<file path="src/rtl/led_scan_controller.sv">
// led_scan_controller: column-scanned LED display controller for an N x N game-of-life grid.
//
// Ports:
//   clk          - clock, all state updates on the rising edge
//   rst_n        - asynchronous active-low reset
//   run          - scan enable; low forces IDLE on the next cycle
//   cells_in     - next frame offered by the game-of-life core (N*N bits)
//   cells_valid  - cells_in is valid
//   cells_ready  - pending buffer can accept a frame
//   ena          - column drive enable to the LED array driver
//   x            - active column index (always < N)
//   cells        - frame currently displayed; changes only at frame boundaries
//   frame_start  - one-cycle pulse with the first dark cycle of column 0
//
// Each column is shown as BLANK_TICKS dark cycles (x already switched) followed
// by DWELL_TICKS lit cycles, so x and cells never change while ena is high.
module led_scan_controller #(
    parameter int N           = 5,
    parameter int DWELL_TICKS = 1000,
    parameter int BLANK_TICKS = 16
) (
    input  logic                 clk,
    input  logic                 rst_n,
    input  logic                 run,
    input  logic [N*N-1:0]       cells_in,
    input  logic                 cells_valid,
    output logic                 cells_ready,
    output logic                 ena,
    output logic [$clog2(N):0]   x,
    output logic [N*N-1:0]       cells,
    output logic                 frame_start
);

    localparam int XW   = $clog2(N) + 1;
    localparam int MAXT = (DWELL_TICKS > BLANK_TICKS) ? DWELL_TICKS : BLANK_TICKS;
    localparam int CW   = (MAXT > 1) ? $clog2(MAXT) : 1;

    localparam logic [CW-1:0] BLANK_LAST = CW'(BLANK_TICKS - 1);
    localparam logic [CW-1:0] DWELL_LAST = CW'(DWELL_TICKS - 1);
    localparam logic [XW-1:0] X_LAST     = XW'(N - 1);

    if (N < 1 || N > 8) begin : g_bad_n
        $error("led_scan_controller: N=%0d outside 1..8", N);
    end
    if (DWELL_TICKS < 1) begin : g_bad_dwell
        $error("led_scan_controller: DWELL_TICKS=%0d below 1", DWELL_TICKS);
    end
    if (BLANK_TICKS < 1) begin : g_bad_blank
        $error("led_scan_controller: BLANK_TICKS=%0d below 1", BLANK_TICKS);
    end

    typedef enum logic [1:0] {
        IDLE  = 2'd0,
        BLANK = 2'd1,
        ON    = 2'd2
    } state_t;

    state_t          state_q, state_d;
    logic [CW-1:0]   cnt_q, cnt_d;
    logic [XW-1:0]   x_q, x_d;
    logic            ena_q, ena_d;
    logic            frame_start_q, frame_start_d;
    logic [N*N-1:0]  cells_q, cells_d;
    logic [N*N-1:0]  pend_q, pend_d;
    logic            pend_full_q, pend_full_d;
    logic            cells_ready_q, cells_ready_d;
    logic            boundary;
    logic            capture;
    logic            xfer;

    always_comb begin
        state_d  = state_q;
        cnt_d    = cnt_q + 1'b1;
        x_d      = x_q;
        ena_d    = ena_q;
        boundary = 1'b0;
        if (!run) begin
            state_d = IDLE;
            cnt_d   = '0;
            x_d     = '0;
            ena_d   = 1'b0;
        end else begin
            case (state_q)
                IDLE: begin
                    state_d  = BLANK;
                    cnt_d    = '0;
                    x_d      = '0;
                    ena_d    = 1'b0;
                    boundary = 1'b1;
                end
                BLANK: begin
                    if (cnt_q == BLANK_LAST) begin
                        state_d = ON;
                        cnt_d   = '0;
                        ena_d   = 1'b1;
                    end
                end
                ON: begin
                    if (cnt_q == DWELL_LAST) begin
                        state_d  = BLANK;
                        cnt_d    = '0;
                        ena_d    = 1'b0;
                        boundary = (x_q == X_LAST);
                        x_d      = boundary ? '0 : x_q + 1'b1;
                    end
                end
                default: begin
                    state_d = IDLE;
                    cnt_d   = '0;
                    x_d     = '0;
                    ena_d   = 1'b0;
                end
            endcase
        end
        frame_start_d = boundary;
        // Capture and transfer are mutually exclusive: capture needs an empty
        // buffer, transfer needs a full one.
        capture     = cells_valid && cells_ready_q;
        xfer        = boundary && pend_full_q;
        cells_d     = xfer ? pend_q : cells_q;
        pend_d      = capture ? cells_in : pend_q;
        pend_full_d = xfer ? 1'b0 : (capture ? 1'b1 : pend_full_q);
        // Ready reopens one cycle after a transfer, i.e. after frame_start is shown.
        cells_ready_d = !pend_full_d && !xfer;
    end

    always_ff @(posedge clk or negedge rst_n) begin
        if (!rst_n) begin
            state_q       <= IDLE;
            cnt_q         <= '0;
            x_q           <= '0;
            ena_q         <= 1'b0;
            frame_start_q <= 1'b0;
            cells_q       <= '0;
            pend_q        <= '0;
            pend_full_q   <= 1'b0;
            cells_ready_q <= 1'b1;
        end else begin
            state_q       <= state_d;
            cnt_q         <= cnt_d;
            x_q           <= x_d;
            ena_q         <= ena_d;
            frame_start_q <= frame_start_d;
            cells_q       <= cells_d;
            pend_q        <= pend_d;
            pend_full_q   <= pend_full_d;
            cells_ready_q <= cells_ready_d;
        end
    end

    assign ena         = ena_q;
    assign x           = x_q;
    assign cells       = cells_q;
    assign frame_start = frame_start_q;
    assign cells_ready = cells_ready_q;

endmodule

</file>
<file path="config.mk">
export PLATFORM = asap7
export DESIGN_NAME = led_scan_controller
export DESIGN_NICKNAME = d
export VERILOG_FILES = /design/src/rtl/led_scan_controller.sv
export SDC_FILE = /design/constraint.sdc
export NUM_CORES = 1
export LEC_CHECK = 0
export ABC_AREA = 1
export BUFFER_PORTS_ARGS = -buffer_cell BUFx2_ASAP7_75t_R
export CORE_MARGIN = 1.2
export CORE_UTILIZATION = 45
export CORNER = BC
export CTS_CLUSTER_DIAMETER = 25
export CTS_CLUSTER_SIZE = 10
export DETAILED_ROUTE_END_ITERATION = 7
export PLACE_DENSITY = 0.8
export SYNTH_ARGS = -nofsm -noshare
export SYNTH_HDL_FRONTEND = slang
export SYNTH_SLANG_ARGS = --single-unit
</file>
<file path="constraint.sdc">
# times in ps, capacitances in fF
create_clock -name clk -period 190 [get_ports clk]
set_input_delay 9.5 -clock clk [delete_from_list [all_inputs] [get_ports clk]]
set_output_delay 9.5 -clock clk [all_outputs]
set_load 2 [all_outputs]
</file>
Word-level counts from Yosys, hierarchy flattened:

Index checks and enable logic that the tools add are counted.

* $add $sub $neg: 2
* $mul: 0
* divide/modulo/power cells: 0
* order comparisons: 0
* equal/unequal tests: 8
* shifts and indexed selects: 0
* mux-type cells: 21
* bitwise logic cells: 0
* reductions and logical operators: 8

Operator list (count)
* $mux 10: 3
* $pmux 10 s2: 1
* $mux 4: 3
* $add 10x1->10 const B: 1
* $eq 10x10->1 const B: 1
* $eq 10x4->1 const B: 1
* $pmux 4 s2: 1
* $mux 1: 7
* $mux 2: 3
* $ne 3x3->1 const B: 2
* $pmux 2 s3: 1
* $add 4x1->4 const B: 1
* $eq 4x3->1 const B: 1
* $pmux 1 s2: 2
* $reduce_and 2->1: 2
* $logic_and 1x1->1: 3
* $eq 2x1->1 const B: 1
* $eq 2x2->1 const B: 1
* $logic_not 1->1: 2
* $logic_not 2->1: 1
* $ne 2x2->1 const B: 1

* register bits: 70
* bits in latches: 0
* memory bits (writable): 0
* ROM bits: 0
* output and inout bits: 32
* logic and storage cells: 48
* memories: 0

Depth between registers and ports, before layout:

* depth after elaboration: 8
* depth in mapped cells: 9
* mapped depth without buffers: 9

Worst setup path before layout:

Ideal clock, no wire load.

* kind: register to register
* from: register state_q[1]
* to: register cnt_q[9]
* arrival: 177.2 ps
* setup slack: -2.0 ps
* stages on the path, launching flop included: 8
* period minus slack after synthesis: 192.0 ps
* path through: DFFASRHQNx1 INVx3 OR2x2 OR2x2 BUFx6f OAI21x1 INVx4 NOR2x2

* cells in the longest elaborated chain, start to end: 3

RTL lines
* start: declaration: RTL line 58 `state_t state_q, state_d;`
* start signal: assignment: RTL line 139 `state_q <= state_d;`
* $eq 2x2->1 / $eq 2x1->1 (equally long branches): RTL line 83 `case (state_q)`
* $pmux 10 s2 (*): RTL line 83
* $mux 10 (*): RTL line 77 `if (!run) begin`
* net cnt_d[9]: RTL line 59 `logic [CW-1:0] cnt_q, cnt_d;`
* end signal: assignment: RTL line 140 `cnt_q <= cnt_d;`
* end: declaration: RTL line 59

The timed path passes the listed nets; every way through them passes the cells marked *.
A chain may end at the register's enable or synchronous reset.

Worst setup path in the final report:

* from: register cnt_q[1]
* to: register cells_q[10] (netlist: cells[10])

* cells in the longest elaborated chain, start to end: 5

RTL lines
* $eq 10x10->1: RTL line 99 `if (cnt_q == DWELL_LAST) begin`
* $mux 1: RTL line 99
* $pmux 1 s2: RTL line 83
* $mux 1: RTL line 77
* $logic_and 1x1->1: RTL line 119 `xfer = boundary && pend_full_q;`
* end signal: assignment: RTL line 144 `cells_q <= cells_d;`
* end: declaration: RTL line 63 `logic [N*N-1:0] cells_q, cells_d;`

Every way passes these cells.

==> results.yml <==
grt:
  grt_pass1_vias: 3673
  grt_max_degree: 36
  grt_overflow: 0
  grt_first_pass_wirelength_um: 1690
  grt_usage_pct: 7.40
routing:
  num_vias: 3661
  wl_per_cell_um: 1.52
  wirelength_um: 999
  initialDrtViolationCount: 23
  first_pass_iters: 3
  drt-vias-per-instance: 5.57
  antenna_left: 0
  drc_errors: 0
critical_path:
  crit_path_start: "cnt_q[1]$_DFF_PN0_"
  cpMaxStageDelayCell: "DFFASRHQNx1"
  crit_family: "simple AND/OR/NAND/NOR gates"
  path_buf_inv: 1
  cp_max_fo: 19
  start_kind: "register"
  end_kind: "register"
  required_ps: 223
  timing.rr.start: "cnt_q[1]$_DFF_PN0_"
  path_cells: "NOR2x2, NAND3x2, OAI21x1, NAND3x2, BUFx6f, NOR2x1, NOR2x1"
  critical_path_class: "reg2reg"
  arrival_ps: 217
  cpPeakStageDelay_ps: 51
power_and_ir_drop:
  power.leakage_nw: 32.7
  p_int_mw: 1.51
  powerDensity_nw_per_um2: 36400
  peakVddDrop_v: 0.0123
  p_switching_mw: 1.01
  pwr-share-clk_pct: 17.0
  switching_share_pct: 40.2
  seqPwrFrac_pct: 36.1
  combPwrFrac_pct: 47.0
final_layout:
  diodes: 0
  final_util_pct: 61.5
  design_area_um2: 69.2
  drive_gt1_share_pct: 34.5
  num-fill-cells: 545
  area_growth_pct: 32.3
  finalNonFillerCells: 657
  layout.nets: 603
synth:
  avgSynthCellArea_um2: 0.143
  synth_warnings: 1
  synth_cell_type_count: 25
  syn_inst: 366
  ys_seq_area_share_pct: 50.0
  synth_top_cell_area_share_pct: 50.0
  synth_seq_cells: 69
  synth_top_area_cell: "DFFASRHQNx1"
  synth_commonest_cells: "69 x DFFASRHQNx1, 65 x INVx1, 56 x NOR2x1"
  syn_area_um2: 52.3
  synthArstFlopShare_pct: 100
  synth.most_common_cell: "DFFASRHQNx1"
  synth.area.top_cells: "DFFASRHQNx1 50%, NOR2x1 9.4%, AOI21x1 6.0%"
  synth-main-ff-cell: "DFFASRHQNx1"
sta:
  timing.hold.ws_ps: -0.940
  setup_viol: 0
  finalMaxSlewViolations: 0
  fmax_mhz: 5430
  fin_crit_sh_pct: 97.0
  fin_ws_ps: 5.74
  tightest_slew_ps: 87.4
  rsz0062_at_grt: "false"
  clock_skew_ps: 3.53
  finalCriticalPeriod_ps: 184
  report.final.hold_viol_count: 3
  final.setup.tns_ps: 0
  max_slew_margin_pct: 72.7
placement:
  io_buffer_count: 60
  dp_hpwl_um: 710
  place_ws_ps: 10.9
  placed_area_um2: 63.1
  place_congestion: 0.535
  numPlacedInstances: 583
cts:
  htreeDepth: 3
  clk_latency_ps: 48
  clk_path_buf_depth: 2
  cts_tree: "built"
  cts_setup_buffers: 0
  cts_sinks: 69
  cts_buffers: 9
  cts.clk_slew.worst_paths_ps: 18
  cts_root_buffer: "BUFx4"
floorplan:
  die-area_um2: 174
  die_w_um: 13.2
  die_y_um: 13.2
  core_area_um2: 113
  boundaryPins: 61
  start_util_pct: 46.5
  rows: 39
worst_hold_path:
  hold_class: "in2async"
status:
  outcome: "finished with violations"
  violations: "negative hold slack"
job:
  maxCapViolCount: 0
-- power by group through the flow --
| stage | Sequential (mW) | Clock [mW] | Combinational, mW |
|---|---|---|---|
| 5_1_grt | 0.918 | 0.446 | 1.25 |
| 2_1_floorplan | 0.921 | 0 | 0.894 |
| 3_3_place_gp | 0.921 | 0 | 1.15 |
| 4_1_cts | 0.910 | 0.429 | 1.19 |
| 6_report | 0.908 | 0.427 | 1.18 |
| 3_5_place_dp | 0.924 | 0 | 1.16 |
-- state kept, by name (all words and copies together) (netlist names) --
register	count
cells	25
cells_ready	1
cnt_q	10
frame_start	1
pend_full_q	1
pend_q	25
state_q	2
x	4
-- placed cells by master (no fill, tap or decap), types with 6 or more instances in the layout --
cell           n
AO21x1        27
INVx1         65
NOR2x1        56
DFFASRHQNx1   69
BUFx2        118
XOR2x2         8
BUFx4          9
AND3x1        29
INVx2          9
INVx3          6
TIEHIx1       69
OAI21x1       12
NOR2x2         8
AOI21x1       27
BUFx3         18
BUFx6f         6
NAND2x1       17
-- worst register-to-register path, stage delays in order (launching register included) --
cell and delay, ps:
DFFASRHQNx1 51, NOR2x2 20, NAND3x2 19, OAI21x1 14, NAND3x2 17, BUFx6f 22, NOR2x1 19, NOR2x1 9
-- kinds of logic after synthesis --
kind of cell / count (synthesis) / synth area share, %
buf+inv: 92 / 9.67
simple gates: 128 / 24.2
flops: 69 / 50.0
xor+xnor: 8 / 2.45
compound gates: 68 / 13.7
other cells: 1 / 0.0836
-- final timing paths --
path	endpoint	slack, ps	cells past startpoint
setup / recovery	cells[10]$_DFFE_PN0P_	6	7
hold / removal	cnt_q[7]$_DFF_PN0_	-0.9	4
setup reg to reg	cells[10]$_DFFE_PN0P_	6	7
hold reg to reg	cells[8]$_DFFE_PN0P_	46	3
max in group asynchronous	cells_ready$_DFF_PN1_	153	4
min in group clk	state_q[0]$_DFFE_PN0P_	4	5
-- routing by layer --
metal	up-vias	global-route usage [%]	wire length, um
M1	1462	-	-
M2	1924	15.9	348
M3	230	14.7	493
M4	45	2.82	110
M5	0	3.00	46
M6	0	0	0
M7	-	0	0
-- per-stage QoR --
stage | hold WS, ps | total power [mW]
floorplan | -16.3 | 1.81
global placement | 19.3 | 2.07
detailed placement | 18.9 | 2.08
CTS | 1.38 | 2.53
global route | 0.219 | 2.61
finish | -0.940 | 2.52
-- area by class of cell --
| type | count | area [um^2] | area share (%) |
|---|---|---|---|
| Tie cell | 69 | 3.02 | 4.36 |
| Multi-Input combinational cell | 204 | 21.1 | 30.5 |
| Timing Repair Buffer | 142 | 11.1 | 16.0 |
| Tap cell | 78 | 2.27 | 3.29 |
| Clock inverter | 4 | 0.335 | 0.484 |
| Clock buffer | 12 | 1.56 | 2.25 |
| Inverter | 79 | 3.75 | 5.41 |
| Sequential cell | 69 | 26.2 | 37.8 |
-- repair_timing --
item | in CTS | in global routing
resized for setup | 0 | 0
hold buffers | 58 | 0
endpoints found under the hold margin | 43 | 0
Note: power is estimated with default switching activity, not from simulation.
